--- config.mk ---
export PLATFORM = asap7
export DESIGN_NAME = data_mem_arbiter_flat
export DESIGN_NICKNAME = d
export VERILOG_FILES = /design/src/rtl/data_mem_arb_pkg.sv /design/src/rtl/data_mem_arbiter_if.sv /design/src/rtl/data_mem_arbiter_rd_tag_pipe.sv /design/src/rtl/data_mem_arbiter.sv /design/src/flat_wrapper.sv
export SDC_FILE = /design/constraint.sdc
export NUM_CORES = 1
export LEC_CHECK = 0
export ABC_AREA = 1
export BUFFER_PORTS_ARGS = -buffer_cell BUFx2_ASAP7_75t_R
export CELL_PAD_IN_SITES_DETAIL_PLACEMENT = 1
export CELL_PAD_IN_SITES_GLOBAL_PLACEMENT = 2
export CORE_ASPECT_RATIO = 1.5
export CORE_UTILIZATION = 27
export CORNER = TC
export CTS_CLUSTER_SIZE = 14
export DETAILED_ROUTE_END_ITERATION = 12
export GPL_TIMING_DRIVEN = 0
export PLACE_DENSITY_LB_ADDON = 0.1
export SLEW_MARGIN = 20
export SYNTH_ARGS = -nofsm -noshare
export SYNTH_HDL_FRONTEND = slang
export SYNTH_HIERARCHICAL = 1
export SYNTH_MINIMUM_KEEP_SIZE = 0
export SYNTH_SLANG_ARGS = --single-unit
export TNS_END_PERCENT = 1
--- constraint.sdc ---
# times in ps, capacitances in fF
create_clock -name clk -period 280 [get_ports clk]
set_clock_uncertainty 20 [all_clocks]
set_input_delay 56 -clock clk [delete_from_list [all_inputs] [get_ports clk]]
set_output_delay 56 -clock clk [all_outputs]
set_load 1 [all_outputs]
--- src/rtl/data_mem_arb_pkg.sv ---
// Shared types and constants for the data-memory arbiter: requester owner tags,
// starvation FSM states and legal parameter ranges.
package data_mem_arb_pkg;

  typedef enum logic {
    OWNER_CORE = 1'b0,
    OWNER_LCD  = 1'b1
  } owner_e;

  typedef enum logic {
    NORMAL = 1'b0,
    BOOST  = 1'b1
  } arb_state_e;

  typedef struct packed {
    logic   valid;
    owner_e owner;
  } rd_tag_t;

  localparam int READ_LATENCY_MIN = 1;
  localparam int READ_LATENCY_MAX = 4;
  localparam int STARVE_LIMIT_MIN = 1;
  localparam int STARVE_LIMIT_MAX = 255;

  // Out-of-range parameters are pulled back into the legal window rather than
  // producing a broken pipeline depth or an unreachable starvation threshold.
  function automatic int clamp_param(input int value, input int lo, input int hi);
    if (value < lo) return lo;
    if (value > hi) return hi;
    return value;
  endfunction

endpackage

--- src/rtl/data_mem_arbiter_if.sv ---
// Bundle of the core, LCD and data-memory signals around the arbiter.
// The arbiter uses the slave modport; the surrounding datapath uses master.
interface data_mem_arbiter_if #(
  parameter int ADDR_WIDTH = 32,
  parameter int DATA_WIDTH = 32
);

  logic                  core_req;
  logic                  core_we;
  logic [ADDR_WIDTH-1:0] core_addr;
  logic [DATA_WIDTH-1:0] core_wdata;
  logic                  core_gnt;
  logic                  core_stall;
  logic                  core_rvalid;
  logic [DATA_WIDTH-1:0] core_rdata;

  logic                  lcd_req;
  logic [ADDR_WIDTH-1:0] lcd_addr;
  logic                  lcd_gnt;
  logic                  lcd_rvalid;
  logic [DATA_WIDTH-1:0] lcd_rdata;
  logic                  lcd_boost;

  logic [ADDR_WIDTH-1:0] mem_addr;
  logic [DATA_WIDTH-1:0] mem_wdata;
  logic                  mem_rd_en;
  logic                  mem_wr_en;
  logic [DATA_WIDTH-1:0] mem_rdata;

  modport master (
    output core_req, core_we, core_addr, core_wdata,
    output lcd_req, lcd_addr,
    output mem_rdata,
    input  core_gnt, core_stall, core_rvalid, core_rdata,
    input  lcd_gnt, lcd_rvalid, lcd_rdata, lcd_boost,
    input  mem_addr, mem_wdata, mem_rd_en, mem_wr_en
  );

  modport slave (
    input  core_req, core_we, core_addr, core_wdata,
    input  lcd_req, lcd_addr,
    input  mem_rdata,
    output core_gnt, core_stall, core_rvalid, core_rdata,
    output lcd_gnt, lcd_rvalid, lcd_rdata, lcd_boost,
    output mem_addr, mem_wdata, mem_rd_en, mem_wr_en
  );

endinterface

--- src/rtl/data_mem_arbiter_rd_tag_pipe.sv ---
// Delay line carrying {valid, owner} for each issued read so the returning
// memory data can be steered to the requester that asked for it.
module rd_tag_pipe
  import data_mem_arb_pkg::*;
#(
  parameter int DEPTH = 1
) (
  input  logic    clk,
  input  logic    rst_n,
  input  rd_tag_t in_tag,
  output rd_tag_t out_tag
);

  rd_tag_t [DEPTH-1:0] stage;

  // Async clear drops every read still in flight so nothing returns after reset.
  always_ff @(posedge clk or negedge rst_n) begin
    if (!rst_n) begin
      for (int i = 0; i < DEPTH; i++) begin
        stage[i] <= '{valid: 1'b0, owner: OWNER_CORE};
      end
    end else begin
      stage[0] <= in_tag;
      for (int i = 1; i < DEPTH; i++) begin
        stage[i] <= stage[i-1];
      end
    end
  end

  assign out_tag = stage[DEPTH-1];

endmodule

--- src/rtl/data_mem_arbiter.sv ---
// Shares the single data-memory port between the core memory stage and the LCD
// reader: per-cycle arbitration, registered issue and owner-tagged read return.
module data_mem_arbiter
  import data_mem_arb_pkg::*;
#(
  parameter int ADDR_WIDTH   = 32,
  parameter int DATA_WIDTH   = 32,
  parameter int READ_LATENCY = 1,
  parameter int STARVE_LIMIT = 8
) (
  input logic               clk,
  input logic               rst_n,
  data_mem_arbiter_if.slave bus
);

  localparam int RD_DEPTH =
    clamp_param(READ_LATENCY, READ_LATENCY_MIN, READ_LATENCY_MAX);
  localparam logic [7:0] STARVE_MAX =
    8'(clamp_param(STARVE_LIMIT, STARVE_LIMIT_MIN, STARVE_LIMIT_MAX));

  arb_state_e state, state_next;
  logic [7:0] wait_cnt, wait_cnt_next;

  logic core_gnt;
  logic lcd_gnt;
  logic lcd_boost;

  logic [ADDR_WIDTH-1:0] mem_addr_q;
  logic [DATA_WIDTH-1:0] mem_wdata_q;
  logic                  mem_rd_en_q;
  logic                  mem_wr_en_q;
  owner_e                issue_owner;

  rd_tag_t issue_tag;
  rd_tag_t ret_tag;

  always_ff @(posedge clk or negedge rst_n) begin
    if (!rst_n) begin
      state    <= NORMAL;
      wait_cnt <= '0;
    end else begin
      state    <= state_next;
      wait_cnt <= wait_cnt_next;
    end
  end

  // Boost is entered the cycle after the wait counter hits its limit, and is
  // left as soon as the LCD is served or gives up, so one boost = one access.
  always_comb begin
    wait_cnt_next = wait_cnt;
    state_next    = state;
    if (!bus.lcd_req || lcd_gnt) begin
      wait_cnt_next = '0;
    end else if (wait_cnt < STARVE_MAX) begin
      wait_cnt_next = wait_cnt + 8'd1;
    end
    unique case (state)
      NORMAL: if (wait_cnt_next == STARVE_MAX) state_next = BOOST;
      BOOST:  if (lcd_gnt || !bus.lcd_req)     state_next = NORMAL;
      default: state_next = NORMAL;
    endcase
  end

  // Grants are gated by rst_n so neither requester sees a grant while in reset.
  always_comb begin
    lcd_boost = (state == BOOST);
    core_gnt  = rst_n & bus.core_req & ~(lcd_boost & bus.lcd_req);
    lcd_gnt   = rst_n & bus.lcd_req & ~core_gnt;
  end

  always_ff @(posedge clk or negedge rst_n) begin
    if (!rst_n) begin
      mem_addr_q  <= '0;
      mem_wdata_q <= '0;
      mem_rd_en_q <= 1'b0;
      mem_wr_en_q <= 1'b0;
      issue_owner <= OWNER_CORE;
    end else begin
      mem_rd_en_q <= (core_gnt & ~bus.core_we) | lcd_gnt;
      mem_wr_en_q <= core_gnt & bus.core_we;
      if (core_gnt) begin
        mem_addr_q  <= bus.core_addr;
        mem_wdata_q <= bus.core_wdata;
        issue_owner <= OWNER_CORE;
      end else if (lcd_gnt) begin
        mem_addr_q  <= bus.lcd_addr;
        issue_owner <= OWNER_LCD;
      end
    end
  end

  // The tag enters alongside the registered read enable, so it emerges exactly
  // when the memory presents the data for that read.
  assign issue_tag = '{valid: mem_rd_en_q, owner: issue_owner};

  rd_tag_pipe #(
    .DEPTH (RD_DEPTH)
  ) u_rd_tag_pipe (
    .clk     (clk),
    .rst_n   (rst_n),
    .in_tag  (issue_tag),
    .out_tag (ret_tag)
  );

  assign bus.core_gnt    = core_gnt;
  assign bus.lcd_gnt     = lcd_gnt;
  assign bus.core_stall  = rst_n & bus.core_req & ~core_gnt;
  assign bus.lcd_boost   = lcd_boost;

  assign bus.mem_addr    = mem_addr_q;
  assign bus.mem_wdata   = mem_wdata_q;
  assign bus.mem_rd_en   = mem_rd_en_q;
  assign bus.mem_wr_en   = mem_wr_en_q;

  assign bus.core_rvalid = ret_tag.valid & (ret_tag.owner == OWNER_CORE);
  assign bus.lcd_rvalid  = ret_tag.valid & (ret_tag.owner == OWNER_LCD);
  assign bus.core_rdata  = bus.mem_rdata;
  assign bus.lcd_rdata   = bus.mem_rdata;

endmodule

--- src/flat_wrapper.sv ---
// flat-port wrapper written by rule: the top's interface ports become plain ports
module data_mem_arbiter_flat import data_mem_arb_pkg::*;
#(
  parameter int ADDR_WIDTH   = 32,
  parameter int DATA_WIDTH   = 32,
  parameter int READ_LATENCY = 1,
  parameter int STARVE_LIMIT = 8
)
  (clk, rst_n, bus_core_req, bus_core_we, bus_core_addr, bus_core_wdata, bus_lcd_req, bus_lcd_addr, bus_mem_rdata, bus_core_gnt, bus_core_stall, bus_core_rvalid, bus_core_rdata, bus_lcd_gnt, bus_lcd_rvalid, bus_lcd_rdata, bus_lcd_boost, bus_mem_addr, bus_mem_wdata, bus_mem_rd_en, bus_mem_wr_en);
  data_mem_arbiter_if #(.ADDR_WIDTH(ADDR_WIDTH), .DATA_WIDTH(DATA_WIDTH)) bus_i ();
  input logic clk;
  input logic rst_n;
  input wire logic [$bits(bus_i.core_req)-1:0] bus_core_req;
  input wire logic [$bits(bus_i.core_we)-1:0] bus_core_we;
  input wire logic [$bits(bus_i.core_addr)-1:0] bus_core_addr;
  input wire logic [$bits(bus_i.core_wdata)-1:0] bus_core_wdata;
  input wire logic [$bits(bus_i.lcd_req)-1:0] bus_lcd_req;
  input wire logic [$bits(bus_i.lcd_addr)-1:0] bus_lcd_addr;
  input wire logic [$bits(bus_i.mem_rdata)-1:0] bus_mem_rdata;
  output wire logic [$bits(bus_i.core_gnt)-1:0] bus_core_gnt;
  output wire logic [$bits(bus_i.core_stall)-1:0] bus_core_stall;
  output wire logic [$bits(bus_i.core_rvalid)-1:0] bus_core_rvalid;
  output wire logic [$bits(bus_i.core_rdata)-1:0] bus_core_rdata;
  output wire logic [$bits(bus_i.lcd_gnt)-1:0] bus_lcd_gnt;
  output wire logic [$bits(bus_i.lcd_rvalid)-1:0] bus_lcd_rvalid;
  output wire logic [$bits(bus_i.lcd_rdata)-1:0] bus_lcd_rdata;
  output wire logic [$bits(bus_i.lcd_boost)-1:0] bus_lcd_boost;
  output wire logic [$bits(bus_i.mem_addr)-1:0] bus_mem_addr;
  output wire logic [$bits(bus_i.mem_wdata)-1:0] bus_mem_wdata;
  output wire logic [$bits(bus_i.mem_rd_en)-1:0] bus_mem_rd_en;
  output wire logic [$bits(bus_i.mem_wr_en)-1:0] bus_mem_wr_en;
  assign bus_i.core_req = bus_core_req;
  assign bus_i.core_we = bus_core_we;
  assign bus_i.core_addr = bus_core_addr;
  assign bus_i.core_wdata = bus_core_wdata;
  assign bus_i.lcd_req = bus_lcd_req;
  assign bus_i.lcd_addr = bus_lcd_addr;
  assign bus_i.mem_rdata = bus_mem_rdata;
  assign bus_core_gnt = bus_i.core_gnt;
  assign bus_core_stall = bus_i.core_stall;
  assign bus_core_rvalid = bus_i.core_rvalid;
  assign bus_core_rdata = bus_i.core_rdata;
  assign bus_lcd_gnt = bus_i.lcd_gnt;
  assign bus_lcd_rvalid = bus_i.lcd_rvalid;
  assign bus_lcd_rdata = bus_i.lcd_rdata;
  assign bus_lcd_boost = bus_i.lcd_boost;
  assign bus_mem_addr = bus_i.mem_addr;
  assign bus_mem_wdata = bus_i.mem_wdata;
  assign bus_mem_rd_en = bus_i.mem_rd_en;
  assign bus_mem_wr_en = bus_i.mem_wr_en;
  data_mem_arbiter #(.ADDR_WIDTH(ADDR_WIDTH), .DATA_WIDTH(DATA_WIDTH), .READ_LATENCY(READ_LATENCY), .STARVE_LIMIT(STARVE_LIMIT)) u_core (.clk(clk), .rst_n(rst_n), .bus(bus_i));
endmodule
--- asap7_excerpts/config.mk ---
# From asap7/config.mk (excerpt)
# The design's config.mk overrides what is set with ?=.
export DONT_USE_CELLS          = *x1p*_ASAP7* *xp*_ASAP7*
export DONT_USE_CELLS          += SDF* ICG*
export PLACE_DENSITY ?= 0.60
export MIN_ROUTING_LAYER       ?= M2
export MIN_CLK_ROUTING_LAYER   ?= M4
export MAX_ROUTING_LAYER       ?= M7
--- asap7_excerpts/tech.lef ---
# From asap7/lef/asap7_tech_1x_201209.lef (excerpt)
LAYER M2
  TYPE ROUTING ;
  DIRECTION HORIZONTAL ;
  WIDTH 0.018 ;
  PITCH 0.045 0.036 ;
END M2
LAYER M3
  TYPE ROUTING ;
  DIRECTION VERTICAL ;
  PITCH 0.036 ;
  WIDTH 0.018 ;
END M3
LAYER M4
  TYPE ROUTING ;
  DIRECTION HORIZONTAL ;
  PITCH 0.048 ;
  WIDTH 0.024 ;
END M4
LAYER M5
  TYPE ROUTING ;
  DIRECTION VERTICAL ;
  PITCH 0.048 ;
  WIDTH 0.024 ;
END M5
LAYER M6
  TYPE ROUTING ;
  DIRECTION HORIZONTAL ;
  PITCH 0.064 ;
  WIDTH 0.032 ;
END M6
LAYER M7
  TYPE ROUTING ;
  DIRECTION VERTICAL ;
  PITCH 0.064 ;
  WIDTH 0.032 ;
  TYPE ROUTING ;
  DIRECTION VERTICAL ;
END M7
# From asap7/lef/asap7sc7p5t_28_R_1x_220121a.lef (excerpt)
SITE asap7sc7p5t
  CLASS CORE ;
  SIZE 0.054 BY 0.270 ;
END asap7sc7p5t
--- asap7_excerpts/setRC.tcl ---
# From asap7/setRC.tcl (excerpt)
# Resistance in kohm and capacitance in fF, per um of wire. Final timing uses extracted values instead.
set_layer_rc -layer M2 -resistance 4.62311E-02 -capacitance 1.84542E-01
set_layer_rc -layer M3 -resistance 3.63251E-02 -capacitance 1.53955E-01
set_layer_rc -layer M4 -resistance 2.03083E-02 -capacitance 1.89434E-01
set_layer_rc -layer M5 -resistance 1.93005E-02 -capacitance 1.71593E-01
set_layer_rc -layer M6 -resistance 1.18619E-02 -capacitance 1.76146E-01
set_layer_rc -layer M7 -resistance 1.25311E-02 -capacitance 1.47030E-01
set_wire_rc -signal -resistance 3.23151E-02 -capacitance 1.73323E-01
set_wire_rc -clock -resistance 5.13971E-02 -capacitance 1.44549E-01
--- asap7_excerpts/cells.lib ---
/* Excerpt of the cell library that the flow read, with its values unchanged. It holds, for a
   selection of cell families, the type with the most instances after synthesis of the first run. It
   also covers part of the worst setup path after synthesis of the first run. Delay tables are given
   for some arcs of that path, cut to the rows and columns near its slews and loads. The other
   tables are samples, cut to their first index points. Units and nominal conditions, the same in
   each file, are given once. Other cells, attributes and tables are omitted. */
/* asap7/lib/NLDM/asap7sc7p5t_AO_RVT_TT_nldm_211120.lib.gz */
library (asap7sc7p5t_AO_RVT_TT_nldm_211120) {
  delay_model : table_lookup;
  capacitive_load_unit (1,ff);
  leakage_power_unit : "1pW";
  time_unit : "1ps";
  voltage_unit : "1V";
  nom_temperature : 25;
  nom_voltage : 0.7;
  operating_conditions (PVT_0P7V_25C) {
    process : 1;
    temperature : 25;
    voltage : 0.7;
  }
  cell (AO21x1_ASAP7_75t_R) {
    area : 0.08748;
    leakage_power () {
      value : 121.333;
    }
    pin (Y) {
      direction : output;
      function : "(A1 * A2) + (B)";
    }
    pin (A1) {
      direction : input;
      capacitance : 0.556025;
    }
    pin (A2) {
      direction : input;
      capacitance : 0.57002;
    }
    pin (B) {
      direction : input;
      capacitance : 0.570737;
    }
  }
}
/* asap7/lib/NLDM/asap7sc7p5t_INVBUF_RVT_TT_nldm_220122.lib.gz */
library (asap7sc7p5t_INVBUF_RVT_TT_nldm_211120) {
  lu_table_template (delay_template_7x7_x1) {
    variable_1 : input_net_transition;
    variable_2 : total_output_net_capacitance;
  }
  power_lut_template (power_template_7x7_x1) {
    variable_1 : input_transition_time;
    variable_2 : total_output_net_capacitance;
  }
  cell (BUFx2_ASAP7_75t_R) {
    area : 0.0729;
    leakage_power () {
      value : 136.426;
    }
    pin (Y) {
      direction : output;
      function : "A";
      timing () {
        related_pin : "A";
        timing_sense : positive_unate;
        timing_type : combinational;
        cell_rise (delay_template_7x7_x1) {
          index_1 ("20, 40, 80");
          index_2 ("2.88, 5.76, 11.52");
          values ( \
            "25.515, 31.5351, 43.0399", \
            "31.04, 37.1229, 48.6769", \
            "38.488, 44.615, 56.2311" \
          );
        }
      }
      internal_power () {
        related_pin : "A";
        rise_power (power_template_7x7_x1) {
          index_1 ("5, 10");
          index_2 ("1.44, 2.88, 5.76");
          values ( \
            "0.173793, 0.182104, 0.189609", \
            "0.170148, 0.177769, 0.186268" \
          );
        }
      }
    }
    pin (A) {
      direction : input;
      capacitance : 0.534279;
    }
  }
  cell (INVx1_ASAP7_75t_R) {
    area : 0.04374;
    leakage_power () {
      value : 51.1588;
    }
    pin (Y) {
      direction : output;
      function : "!A";
    }
    pin (A) {
      direction : input;
      capacitance : 0.619928;
    }
  }
}
/* asap7/lib/NLDM/asap7sc7p5t_SEQ_RVT_TT_nldm_220123.lib */
library (asap7sc7p5t_SEQ_RVT_TT_nldm_220123) {
  lu_table_template (delay_template_7x7) {
    variable_1 : input_net_transition;
    variable_2 : total_output_net_capacitance;
  }
  power_lut_template (passive_power_template_7x1) {
    variable_1 : input_transition_time;
  }
  cell (DFFASRHQNx1_ASAP7_75t_R) {
    area : 0.37908;
    leakage_power () {
      value : 288.555;
    }
    pin (QN) {
      direction : output;
      function : "IQN";
      timing () {
        related_pin : "CLK";
        timing_sense : non_unate;
        timing_type : rising_edge;
        cell_rise (delay_template_7x7) {
          index_1 ("5, 10");
          index_2 ("2.88, 5.76, 11.52");
          values ( \
            "65.0016, 79.1087, 103.387", \
            "66.7304, 80.8384, 105.117" \
          );
        }
      }
    }
    pin (CLK) {
      direction : input;
      capacitance : 0.462899;
      internal_power () {
        when : "(!D * !RESETN * !SETN * !QN)";
        rise_power (passive_power_template_7x1) {
          index_1 ("5, 10, 20");
          values ( \
            "0.267014, 0.264108, 0.259228" \
          );
        }
      }
    }
    pin (D) {
      direction : input;
      capacitance : 0.561679;
    }
    pin (RESETN) {
      direction : input;
      capacitance : 0.73979;
    }
    pin (SETN) {
      direction : input;
      capacitance : 1.07945;
    }
    ff (IQN,IQNN) {
      clear : "!SETN";
      clocked_on : "CLK";
      next_state : "!D";
      preset : "!RESETN";
    }
  }
}
/* asap7/lib/NLDM/asap7sc7p5t_SIMPLE_RVT_TT_nldm_211120.lib.gz */
library (asap7sc7p5t_SIMPLE_RVT_TT_nldm_211120) {
  lu_table_template (delay_template_7x7_x1) {
    variable_1 : input_net_transition;
    variable_2 : total_output_net_capacitance;
  }
  cell (NOR2x1_ASAP7_75t_R) {
    area : 0.08748;
    pin (Y) {
      direction : output;
      function : "(!A * !B)";
      timing () {
        related_pin : "A";
        timing_sense : negative_unate;
        timing_type : combinational;
        cell_fall (delay_template_7x7_x1) {
          index_1 ("40, 80, 160");
          index_2 ("0.72, 1.44, 2.88");
          values ( \
            "18.1092, 21.9899, 28.065", \
            "24.4864, 29.4085, 37.7984", \
            "33.0952, 39.8485, 51.2644" \
          );
        }
      }
      timing () {
        related_pin : "B";
        timing_sense : negative_unate;
        timing_type : combinational;
        cell_rise (delay_template_7x7_x1) {
          index_1 ("10, 20, 40, 80");
          index_2 ("2.88, 5.76, 11.52");
          values ( \
            "18.3724, 29.6078, 52.0548", \
            "21.623, 32.8967, 55.2697", \
            "27.8606, 39.4473, 61.8779", \
            "36.3008, 51.8688, 75.5422" \
          );
        }
      }
    }
    pin (A) {
      direction : input;
      capacitance : 1.00136;
    }
    pin (B) {
      direction : input;
      capacitance : 1.01718;
    }
  }
}
### Word level (Yosys, flattened, before mapping)

Index checks and enable logic that the tools add are counted.

| storage, ports and cells | value |
|---|---|
| register bits after elaboration | 78 |
| bits of input ports | 133 |
| output and inout bits | 136 |

| cells by class | value |
|---|---|
| add/subtract/negate cells | 1 |
| order comparisons | 1 |
| eq/ne operators | 1 |
| muxes and demuxes | 9 |
| bitwise gates (word level) | 16 |
| reductions and logical operators | 3 |

Operators by type and width:

| operator | number |
|---|---|
| $mux W32 | 2 |
| $mux W8 | 2 |
| $and A1 B1 Y1 | 10 |
| $add A8 B1 Y8 const B | 1 |
| $eq A8 B4 Y1 const B | 1 |
| $lt A8 B4 Y1 const B | 1 |
| $not A1 Y1 | 5 |
| $mux W1 | 4 |
| $pmux W1 S2 | 1 |
| $reduce_bool A2 Y1 | 1 |
| $logic_not A1 Y1 | 1 |
| $logic_or A1 B1 Y1 | 1 |
| $or A1 B1 Y1 | 1 |

### Logic depth before layout (Yosys ltp)

Gate-level depths: netlist of the first run.

| logic depth | value |
|---|---|
| word-level depth | 10 |
| gate-level depth with buffers | 8 |

### By module

Netlist of the first run, hierarchy kept.

Modules (own cells, without submodules):

| module | instances | cells each | area each (µm²) | seq. area each (µm²) |
|---|---|---|---|---|
| data_mem_arbiter | 1 | 451 | 59.195 | 28.810 |
| rd_tag_pipe | 1 | 5 | 0.948 | 0.758 |

### Worst setup path after synthesis of the first run

No wires, ideal clock.

| timing | value |
|---|---|
| kind | reg-to-output |
| start point | reg u_core.state (netlist: u_core/bus.lcd_boost) |
| end point | out bus_core_gnt |
| arrival time | 193.4 ps |
| path slack | 10.6 ps |
| stages on the path, launching flop included | 5 |
| path buffers | 2 |
| cells stage by stage | DFFASRHQNx1 NOR2x1 NOR2x1 BUFx2 BUFx2 |

| between the ends | value |
|---|---|
| longest elaborated chain between the ends | 3 |

RTL lines:

| element | line | source |
|---|---|---|
| from (decl) | data_mem_arbiter.sv:21 | `arb_state_e state, state_next;` |
| from (signal assigned) | data_mem_arbiter.sv:42 | `state <= state_next;` |
| $and A1 B1 Y1 | data_mem_arbiter.sv:67 | `core_gnt = rst_n & bus.core_req & ~(lcd_boost & bus.lcd_req);` |
| $not A1 Y1 | data_mem_arbiter.sv:67 |  |
| $and A1 B1 Y1 | data_mem_arbiter.sv:67 |  |
| to (decl) | flat_wrapper.sv:20 | `output wire logic [$bits(bus_i.core_gnt)-1:0] bus_core_gnt;` |

Every way passes these cells.

### Final worst setup path of the first run

| timing | value |
|---|---|
| start point | reg u_core.state (netlist: u_core/bus.lcd_boost) |
| end point | out bus_core_stall |

| between the ends | value |
|---|---|
| longest elaborated chain between the ends | 5 |

RTL lines:

| element | line | source |
|---|---|---|
| $and A1 B1 Y1 | data_mem_arbiter.sv:67 |  |
| $not A1 Y1 | data_mem_arbiter.sv:67 |  |
| $and A1 B1 Y1 | data_mem_arbiter.sv:67 |  |
| $not A1 Y1 | data_mem_arbiter.sv:107 | `assign bus.core_stall = rst_n & bus.core_req & ~core_gnt;` |
| $and A1 B1 Y1 | data_mem_arbiter.sv:107 |  |
| to (decl) | flat_wrapper.sv:21 | `output wire logic [$bits(bus_i.core_stall)-1:0] bus_core_stall;` |

Every way passes these cells.

### Use of the excerpt's cells after synthesis of the first run

Cells by type:

| cell | number | area (µm²) |
|---|---|---|
| BUFx2 | 84 | 6.124 |
| INVx1 | 80 | 3.499 |
| DFFASRHQNx1 | 78 | 29.568 |
| AO21x1 | 65 | 5.686 |
| NOR2x1 | 44 | 3.849 |
| types not in the excerpt (15) | 105 | 11.416 |
| total | 456 | 60.142 |

### Worst setup path after synthesis of the first run, arc by arc

No wires, ideal clock.

| start of the path | value |
|---|---|
| kind | reg-to-output |
| launch clock arrival | 0.0 ps |

Arcs:

| cell | arc | transitions | input transition (ps) | fanout | output load (fF) | arc delay (ps) |
|---|---|---|---|---|---|---|
| DFFASRHQNx1 | CLK -> QN | rise -> rise | 0.0 | 4 | 3.39 | 65.8 |
| NOR2x1 | A -> Y | rise -> fall | 43.5 | 3 | 2.48 | 27.2 |
| NOR2x1 | B -> Y | fall -> rise | 29.1 | 9 | 4.89 | 32.4 |
| BUFx2 | A -> Y | rise -> rise | 48.5 | 10 | 4.05 | 35.1 |
| BUFx2 | A -> Y | rise -> rise | 22.6 | 10 | 6.13 | 33.0 |

| end of the path | value |
|---|---|
| arrival time | 193.4 ps |
| data required time | 204.0 ps |
| path slack | 10.6 ps |

==> flow_summary_export.csv, run 1 <==
group,metric,value,unit
outcome,status,"finished with violations",
outcome,violations,"setup timing",
timing,finalSetupViolCount,2,
cells_and_area,syn_to_final_growth,52.4,%
placed_design,dp_hpwl,1.45,mm
placed_design,routabilityCongestion,0.547,
floorplanning,fp.dieH,20.3,um
clocking,cts_inserted_buffers,9,
run,max-cap-violations,0,
critical_path,critPathMaxFanout,2,
synth,netlist_top_cells_area,"DFFASRHQNx1 (49%), BUFx2 (10%), AO21x1 (9.5%)",
detailed_routing,ant_nets,0,
synth,synthDistinctLibCells,20,
grt,grt_pass1_vias,5676,
floorplanning,die_w,14.2,um
grt,grt_overflow,0,
cells_and_area,drive_gt1_frac,0.523,
timing,maxSlewViolCount,0,
pwr,power,842,uW
cells_and_area,regArea,29.6,sq um
clocking,cts.path.max_buffers,2,
detailed_routing,route.detailed.drc,0,
critical_path,path_buf_inv,2,
timing,slew_headroom,0.675,
cells_and_area,multi_input_area,20.6,sq um
timing,fmaxAchievable,3.42,GHz
placed_design,pre_cts_ws,-139,ps
clocking,cts_tree,"built",
critical_path,end_kind,"output port",
placed_design,dpl-instance-area,85.5,sq um
grt,grt_pass1_wl,2.76,mm
timing,timing.final.crit_share,1.04,
cells_and_area,finalInstanceArea,91.6,sq um
clocking,cts_root_buffer,"BUFx4",
synth,synth_ff_type,"DFFASRHQNx1",
synth,synth.top_cell.area_share,0.492,
floorplanning,coreArea,220,sq um
synth,synth_seq_cells,78,
synth,synthArstFlopShare,1.00,
pwr,p_per_area,9190,mW/mm^2
synth,avgSynthCellArea,0.132,sq um
pwr,vdd_drop_max,2.72,mV
critical_path,ff2ff_setup_slack,10,ps
timing,min_period,292,ps
grt,grt_use_total,0.0769,
floorplanning,start_util,0.274,
critical_path,slowest_stage,"DFFASRHQNx1",
synth,synth_area_leader_cell,"DFFASRHQNx1",
critical_path,slowest_delay,67,ps
timing,setup_tns,-22.0,ps
clocking,clock_latency,64,ps
synth,synth_most_common_cell,"BUFx2",
critical_path,critical_path.startpoint,"u_core/bus.lcd_boost",
clocking,clk_pin_slew,25,ps
synth,synthTopCellsByCount,"BUFx2 (84), INVx1 (80), DFFASRHQNx1 (78)",
critical_path,critPathMostFrequentCell,"BUFx3",
detailed_routing,vias,5123,
detailed_routing,first_iter_violations,55,
clocking,clock_sinks,78,
timing,rsz0062_at_grt,"true",
synth,seq_area_frac_synth,0.492,
cells_and_area,diodes,0,
critical_path,startpoint_type,"flop",
worst_hold_path,hp-class,"input pin to asynchronous set/reset pin",
critical_path,path_cells,"NOR2x1, BUFx3, AND2x2, BUFx3",
placed_design,io_buffers,236,
synth,yosys_warnings,34,
critical_path,r2r_cells,7,
critical_path,critPathKind,"flop to output port",
timing,worst_pin_slew,104,ps
critical_path,reg2reg_from,"u_core/bus.lcd_boost",
critical_path,arrival,216,ps
critical_path,reg2reg_to,"u_core/bus.mem_addr[30]",
grt,grt_max_degree,23,
floorplanning,die_area,288,sq um
timing,hold_viol,0,
clocking,htree_levels,3,
detailed_routing,detail_route.wl_per_cell,1.84,um
timing,setup_slack,-12.0,ps
cells_and_area,num-nets-final,960,
critical_path,cp_top_family,"flip-flops",
detailed_routing,viasPerCell,5.30,
synth,syn_area,60.1,sq um
floorplanning,ios,269,
pwr,leakage,0.0629,uW
detailed_routing,wl,1.78,mm
floorplanning,rows,67,
synth,syn_inst,456,
cells_and_area,num-fill-cells,1560,
critical_path,crit_required,204,ps
detailed_routing,detail_route.first_pass.iterations,4,
## cell usage in the layout (no fill, tap or decap), drive strengths merged
| master | n |
|---|---|
| NAND3 | 3 |
| AOI21 | 5 |
| AND2 | 39 |
| AOI211 | 1 |
| TIEHI | 78 |
| XOR2 | 1 |
| DFFASRHQN | 78 |
| AO22 | 32 |
| INV | 88 |
| OAI21 | 4 |
| NOR3 | 2 |
| XNOR2 | 1 |
| NAND2 | 8 |
| BUF | 381 |
| NOR2 | 46 |
| AO21 | 65 |
## where the power goes
part	leakage, uW	internal [uW]	switching, uW
Clock	0.00258	122	119
Sequential	0.0133	308	22.0
Combinational	0.0471	153	119
Total	0.0629	582	259
## tightest hold or removal path, stage by stage
cell	delay, ps
BUFx6f	13
BUFx2	21
BUFx8	29
## through the flow
stage                     cells  utilization  hold slack, ps
after floorplan             532            -            14.8
after global placement      902        0.385            30.5
after detailed placement    905        0.389            30.5
after CTS                   965        0.416            2.83
after global routing        966        0.417           0.408
final                       966        0.417            2.50
## how the worst max path moves through the flow
stage	end	slack, ps	cells past startpoint
3_5_place_dp	bus_core_gnt	-139	8
5_1_grt	bus_core_gnt	-24	4
2_1_floorplan	bus_core_gnt	11	4
6_report	bus_core_stall	-12	4
4_1_cts	bus_core_gnt	-33	5
3_3_place_gp	bus_core_gnt	-243	6
## registers in the layout (all words and copies together) (netlist names)
name                          cells
u_core/bus.mem_rd_en              1
u_core/u_rd_tag_pipe/out_tag      2
u_core/bus.mem_addr              32
u_core/bus.lcd_boost              1
u_core/issue_owner                1
u_core/bus.mem_wdata             32
u_core/wait_cnt                   8
u_core/bus.mem_wr_en              1
## area by class of cell
class | count | area share
flip-flops and latches | 78 | 0.323
clock buffers | 13 | 0.0189
plain buffers | 83 | 0.0691
tie cells | 78 | 0.0372
inverters | 85 | 0.0428
repair buffers | 285 | 0.239
clock inverters | 3 | 0.00270
well taps | 134 | 0.0426
multi-input cells | 207 | 0.225
## layer usage
| metal | track usage | vias up | wire length [um] |
|---|---|---|---|
| M2 | 0.137 | 2591 | 566 |
| M1 | - | 2009 | - |
| M3 | 0.158 | 346 | 845 |
| M7 | 0 | - | 0 |
| M5 | 0.0432 | 0 | 165 |
| M4 | 0.0408 | 177 | 200 |
| M6 | 0 | 0 | 0 |
## kinds of logic after synthesis
family | Yosys count | share of synthesized area
simple gates | 98 | 0.151
buf+inv | 169 | 0.166
compound gates | 107 | 0.185
other cells | 2 | 0.00145
flops | 78 | 0.492
xor+xnor | 2 | 0.00533
## what timing repair did
item	CTS	global route
setup buffers	6	2
gates cloned	1	0
endpoints found under the hold margin	59	0
hold buffers	37	0
pin swaps	2	2
setup endpoints to repair	69	27
resized for setup	20	11
Note: power is estimated with default switching activity, not from simulation.
==> run 2, diff against run 1 <==
--- a/config.mk
+++ b/config.mk
@@ -9,7 +9,6 @@
 export BUFFER_PORTS_ARGS = -buffer_cell BUFx2_ASAP7_75t_R
 export CELL_PAD_IN_SITES_DETAIL_PLACEMENT = 1
 export CELL_PAD_IN_SITES_GLOBAL_PLACEMENT = 2
-export CORE_ASPECT_RATIO = 1.5
 export CORE_UTILIZATION = 27
 export CORNER = TC
 export CTS_CLUSTER_SIZE = 14
==> run 2 against run 1 <==
The run still ends with setup timing unresolved. Sequential power is essentially flat. Wire length up 1.5%. Register-to-register slack gained 2 ps. Die area decreased by 0.44%. Sequential share of layout area grew 0.57 points. Count of clock-buffer cells in the layout increased by 1. Critical path type unchanged. Largest power group unchanged.
==> flow_summary_export.csv, run 2 (synthesized netlist as in run 1, its figures left out) <==
group,metric,value,unit
cells_and_area,layout_common_cells,"BUFx2 (350), INVx1 (79), DFFASRHQNx1 (78), TIEHIx1 (78), AO21x1 (65)",
outcome,status,"finished with violations",
critical_path,critPathKind,"flop to output port",
detailed_routing,viasPerCell,5.51,
clocking,cts_root_buffer,"BUFx4",
pwr,p_per_area,9100,mW/mm^2
clocking,clk_pin_slew,25,ps
timing,hold_viol,0,
cells_and_area,final_common_cell,"BUFx2",
critical_path,slowest_delay,66,ps
grt,grt_pass1_vias,5529,
timing,rsz0062_at_grt,"true",
cells_and_area,diodes,0,
timing,timing.final.crit_share,1.03,
run,max-cap-violations,0,
critical_path,path_cells,"NOR2x1, NOR2x2, BUFx6f, BUFx6f",
critical_path,startpoint_type,"flop",
detailed_routing,first_iter_violations,50,
detailed_routing,route.detailed.drc,0,
worst_hold_path,whs_path_depth,3,
detailed_routing,detail_route.first_pass.iterations,4,
placed_design,dpl-instance-area,84.5,sq um
grt,grt_overflow,0,
critical_path,r2r_cells,7,
floorplanning,ios,269,
critical_path,slowest_stage,"DFFASRHQNx1",
cells_and_area,finalInstanceArea,90.0,sq um
pwr,vdd_drop_max,2.25,mV
grt,grt_use_total,0.0775,
placed_design,routabilityCongestion,0.551,
clocking,htree_levels,3,
outcome,violations,"setup timing",
placed_design,dp_hpwl,1.45,mm
timing,worst_pin_slew,129,ps
timing,finalSetupViolCount,2,
critical_path,end_kind,"output port",
clocking,clock_sinks,78,
cells_and_area,drive_gt1_frac,0.520,
clocking,cts_inserted_buffers,9,
timing,setup_tns,-15.5,ps
floorplanning,coreArea,217,sq um
timing,hold_slack,6.21,ps
critical_path,critPathMaxFanout,2,
timing,slew_headroom,0.596,
floorplanning,start_util,0.278,
grt,grt_pass1_wl,2.76,mm
timing,maxSlewViolCount,0,
floorplanning,rows,54,
floorplanning,die_w,16.9,um
timing,setup_slack,-8.39,ps
worst_hold_path,hp-class,"input pin to flop",
placed_design,io_buffers,236,
detailed_routing,detail_route.wl_per_cell,1.93,um
pwr,leakage,0.0617,uW
cells_and_area,syn_to_final_growth,49.7,%
floorplanning,die_area,286,sq um
grt,grt_max_degree,29,
cells_and_area,num-nets-final,957,
timing,min_period,288,ps
timing,fmaxAchievable,3.47,GHz
floorplanning,fp.dieH,16.9,um
critical_path,critPathMostFrequentCell,"BUFx6f",
clocking,cts.path.max_buffers,2,
clocking,clock_latency,63,ps
detailed_routing,vias,5167,
detailed_routing,wl,1.80,mm
critical_path,crit_required,204,ps
clocking,cts_tree,"built",
detailed_routing,ant_nets,0,
pwr,power,819,uW
critical_path,arrival,212,ps
-- run 2: changes by cell type in the layout (fill, tap and decap cells not counted) --
cell,delta
BUFx12f,-1
BUFx8,+2
BUFx6f,-1
AND2x4,+1
BUFx3,-2
INVx4,-2
NAND2x1,+1
BUFx4f,-2
BUFx10,-3
INVx2,+1
NAND2x2,-1
AND2x2,-1
BUFx2,+5
-- run 2: path summary, 6_finish.rpt --
check                                startpoint                               to  slack (ps)
min in group asynchronous                 rst_n         u_core/bus.mem_wdata[11]          18
hold / removal                 bus_lcd_addr[26]          u_core/bus.mem_addr[26]           6
setup / recovery           u_core/bus.lcd_boost                     bus_core_gnt          -8
max in group asynchronous                 rst_n          u_core/bus.mem_addr[28]         155
setup reg to reg           u_core/bus.lcd_boost           u_core/bus.mem_addr[7]          11
hold reg to reg            u_core/bus.mem_rd_en  u_core/u_rd_tag_pipe/out_tag[1]          29
-- run 2: critical path: cells and delay by family, from the launching register on --
kind / cells / cell delay, ps
and+or+nand+nor: 2 / 43
DFF: 1 / 66
buffers and inverters: 2 / 38
-- run 2: repair_timing --
item | CTS | global route
pin swaps | 1 | 1
hold endpoints to repair | 62 | 0
gates resized for setup | 13 | 5
endpoints found under the setup margin | 66 | 31
setup buffers | 5 | 1
hold buffers | 37 | 0
cloned | 1 | 0
-- run 2: per-stage QoR --
stage / util / setup WS (ps) / std cells
after floorplan: - / 10.6 / 532
after global placement: 0.387 / -240 / 876
after detailed placement: 0.390 / -131 / 878
after CTS: 0.415 / -13.4 / 936
after global routing: 0.416 / -20.5 / 937
final: 0.416 / -8.39 / 937
-- run 2: final cells by class --
class | count | area (sq um)
fillers | 1529 | 126
flip-flops and latches | 78 | 29.6
repair buffers | 282 | 21.5
multi-input cells | 207 | 20.6
plain buffers | 83 | 6.17
inverters | 85 | 3.89
tie cells | 78 | 3.41
well taps | 108 | 3.15
clock buffers | 14 | 1.62
clock inverters | 2 | 0.160
-- run 2: report_power, final --
part           internal, uW  total (uW)  leakage [uW]  switching (uW)
clock network           106         221       0.00217             114
registers               308         330        0.0133            22.0
logic                   150         269        0.0463             119
total                   564         819        0.0617             255
-- run 2: metal layers --
layer / wire length, um / up-vias / global-route usage
M7: 0 / - / 0
M6: 0 / 0 / 0
M3: 812 / 358 / 0.149
M4: 217 / 159 / 0.0434
M2: 615 / 2643 / 0.147
M1: - / 2003 / -
M5: 159 / 4 / 0.0436
==> run 3, diff against run 2 <==
--- a/config.mk
+++ b/config.mk
@@ -14,7 +14,8 @@
 export CTS_CLUSTER_SIZE = 14
 export DETAILED_ROUTE_END_ITERATION = 12
 export GPL_TIMING_DRIVEN = 0
-export PLACE_DENSITY_LB_ADDON = 0.1
+export PLACE_DENSITY_LB_ADDON = 0.05
+export SKIP_LAST_GASP = 1
 export SLEW_MARGIN = 20
 export SYNTH_ARGS = -nofsm -noshare
 export SYNTH_HDL_FRONTEND = slang
==> constraint.sdc (replaced) <==
# times in ps, capacitances in fF
create_clock -name clk -period 300 [get_ports clk]
set_clock_uncertainty 20 [all_clocks]
set_input_delay 60 -clock clk [delete_from_list [all_inputs] [get_ports clk]]
set_output_delay 60 -clock clk [all_outputs]
set_load 1 [all_outputs]
==> run 3 against run 2 <==
Cell count increased by 0.32%. Via count is 0.21% higher. Global-route usage fell by 0.098 points. Count of clock-buffer cells in the layout fell by 2. Core utilization is 0.18 points higher. Hold slack worse by 1.8 ps. Sequential cell count stayed put. The flow now finishes without violations. Register-to-register slack hardly changed. Wire length down 0.78%. Sequential power is 7.0% lower.
==> flow_summary_export.csv, run 3 (synthesized netlist as in run 1, its figures left out) <==
group,metric,value,unit
outcome,status,"completed",
critical_path,cp_top_family,"flip-flops",
critical_path,path_buf_inv,2,
floorplanning,die_area,286,sq um
placed_design,io_buffers,236,
grt,grt_max_degree,31,
clocking,htree_levels,3,
detailed_routing,route.detailed.drc,0,
cells_and_area,syn_to_final_growth,50.4,%
critical_path,crit_required,220,ps
critical_path,startpoint_type,"flop",
timing,fmaxAchievable,3.40,GHz
timing,finalSetupViolCount,0,
critical_path,arrival,214,ps
placed_design,dp.cells,878,
clocking,cts_tree,"built",
critical_path,reg2reg_from,"u_core/bus.lcd_boost",
critical_path,r2r_cells,8,
floorplanning,die_w,16.9,um
clocking,clk_pin_slew,25,ps
floorplanning,fp.dieH,16.9,um
critical_path,path_depth,4,
detailed_routing,viasPerCell,5.51,
critical_path,critical_path.startpoint,"u_core/bus.lcd_boost",
worst_hold_path,hp-class,"input pin to asynchronous set/reset pin",
cells_and_area,fin_cells,940,
cells_and_area,final_common_cell,"BUFx2",
grt,grt_pass1_vias,5556,
grt,grt_overflow,0,
placed_design,dp_hpwl,1.42,mm
clocking,clock_sinks,78,
cells_and_area,num-nets-final,960,
timing,timing.final.crit_share,0.981,
clocking,cts_root_buffer,"BUFx4",
pwr,vdd_drop_max,2.05,mV
critical_path,critPathMostFrequentCell,"BUFx3",
critical_path,slowest_stage,"DFFASRHQNx1",
detailed_routing,first_iter_violations,84,
detailed_routing,wl,1.79,mm
detailed_routing,detail_route.wl_per_cell,1.90,um
timing,min_period,294,ps
cells_and_area,final_core_util,0.418,
run,max-cap-violations,0,
clocking,clock_latency,63,ps
pwr,p_per_area,8430,mW/mm^2
timing,slew_headroom,0.536,
detailed_routing,vias,5178,
critical_path,critPathKind,"flop to output port",
detailed_routing,ant_nets,0,
timing,maxSlewViolCount,0,
timing,hold_viol,0,
critical_path,slowest_delay,65,ps
critical_path,critPathMaxFanout,2,
critical_path,path_cells,"NOR2x1, BUFx3, AND2x4, BUFx3",
timing,worst_pin_slew,149,ps
floorplanning,start_util,0.278,
floorplanning,coreArea,217,sq um
clocking,cts_inserted_buffers,9,
floorplanning,ios,269,
detailed_routing,detail_route.first_pass.iterations,4,
cells_and_area,drive_gt1_frac,0.523,
grt,grt_pass1_wl,2.74,mm
pwr,leakage,0.0622,uW
critical_path,reg2reg_to,"u_core/bus.mem_addr[12]",
cells_and_area,diodes,0,
floorplanning,rows,54,
critical_path,end_kind,"output port",
clocking,cts.path.max_buffers,2,
cells_and_area,layout_common_cells,"BUFx2 (349), INVx1 (79), DFFASRHQNx1 (78), TIEHIx1 (78), AO21x1 (65)",
placed_design,routabilityCongestion,0.547,
critical_path,ff2ff_setup_slack,12,ps
timing,rsz0062_at_grt,"true",
grt,grt_use_total,0.0765,
critical_path,endpoint,"bus_core_stall",
-- run 3: metal layers --
layer	vias to the layer above	routed length, um	global-route usage
M1	2009	-	-
M2	2684	633	0.151
M3	338	773	0.141
M4	145	233	0.0451
M5	2	149	0.0421
M6	0	0	0
M7	-	0	0
-- run 3: metrics by stage --
step                TNS (ps)  worst slack, ps  hold slack [ps]  total power (uW)  area, sq um
finish                     0             5.78             4.36               763         90.4
global route           -30.5            -6.55             2.97               796         90.4
CTS                     -171            -13.7             6.50               773         90.3
detailed placement     -8115             -153             30.5               557         84.5
global placement      -14339             -235             29.7               553         83.8
floorplan                  0             26.6             18.8               449         63.5
-- run 3: repair_timing --
| action | in CTS | in global routing |
|---|---|---|
| hold buffers | 36 | 0 |
| endpoints found under the setup margin | 70 | 33 |
| cloned | 1 | 0 |
| gates resized for setup | 18 | 7 |
| setup buffers | 8 | 2 |
| endpoints found under the hold margin | 74 | 0 |
| pin swaps | 3 | 2 |
-- run 3: where the power goes --
group | internal [uW] | switching, uW | total (uW) | leakage (uW)
Combinational | 141 | 110 | 252 | 0.0468
Sequential | 287 | 20.3 | 307 | 0.0133
Clock | 91.4 | 112 | 203 | 0.00214
Total | 520 | 243 | 763 | 0.0622
-- run 3: worst min-delay path by stage --
stage / start / end / depth (start not counted)
2_1_floorplan: rst_n / u_core/bus.lcd_boost / 0
6_report: rst_n / u_core/bus.mem_wdata[29] / 2
3_5_place_dp: u_core/bus.mem_rd_en / u_core/u_rd_tag_pipe/out_tag[1] / 1
5_1_grt: bus_core_wdata[29] / u_core/bus.mem_wdata[29] / 3
4_1_cts: bus_core_wdata[10] / u_core/bus.mem_wdata[10] / 3
3_3_place_gp: u_core/issue_owner / u_core/u_rd_tag_pipe/out_tag[0] / 1
-- run 3: area by class of cell --
cell class / instances / area, sq um
plain buffers: 83 / 6.23
tie cells: 78 / 3.41
clock inverters: 4 / 0.335
repair buffers: 285 / 21.8
well taps: 108 / 3.15
flip-flops and latches: 78 / 29.6
multi-input cells: 207 / 20.7
inverters: 85 / 3.89
fillers: 1525 / 126
clock buffers: 12 / 1.40
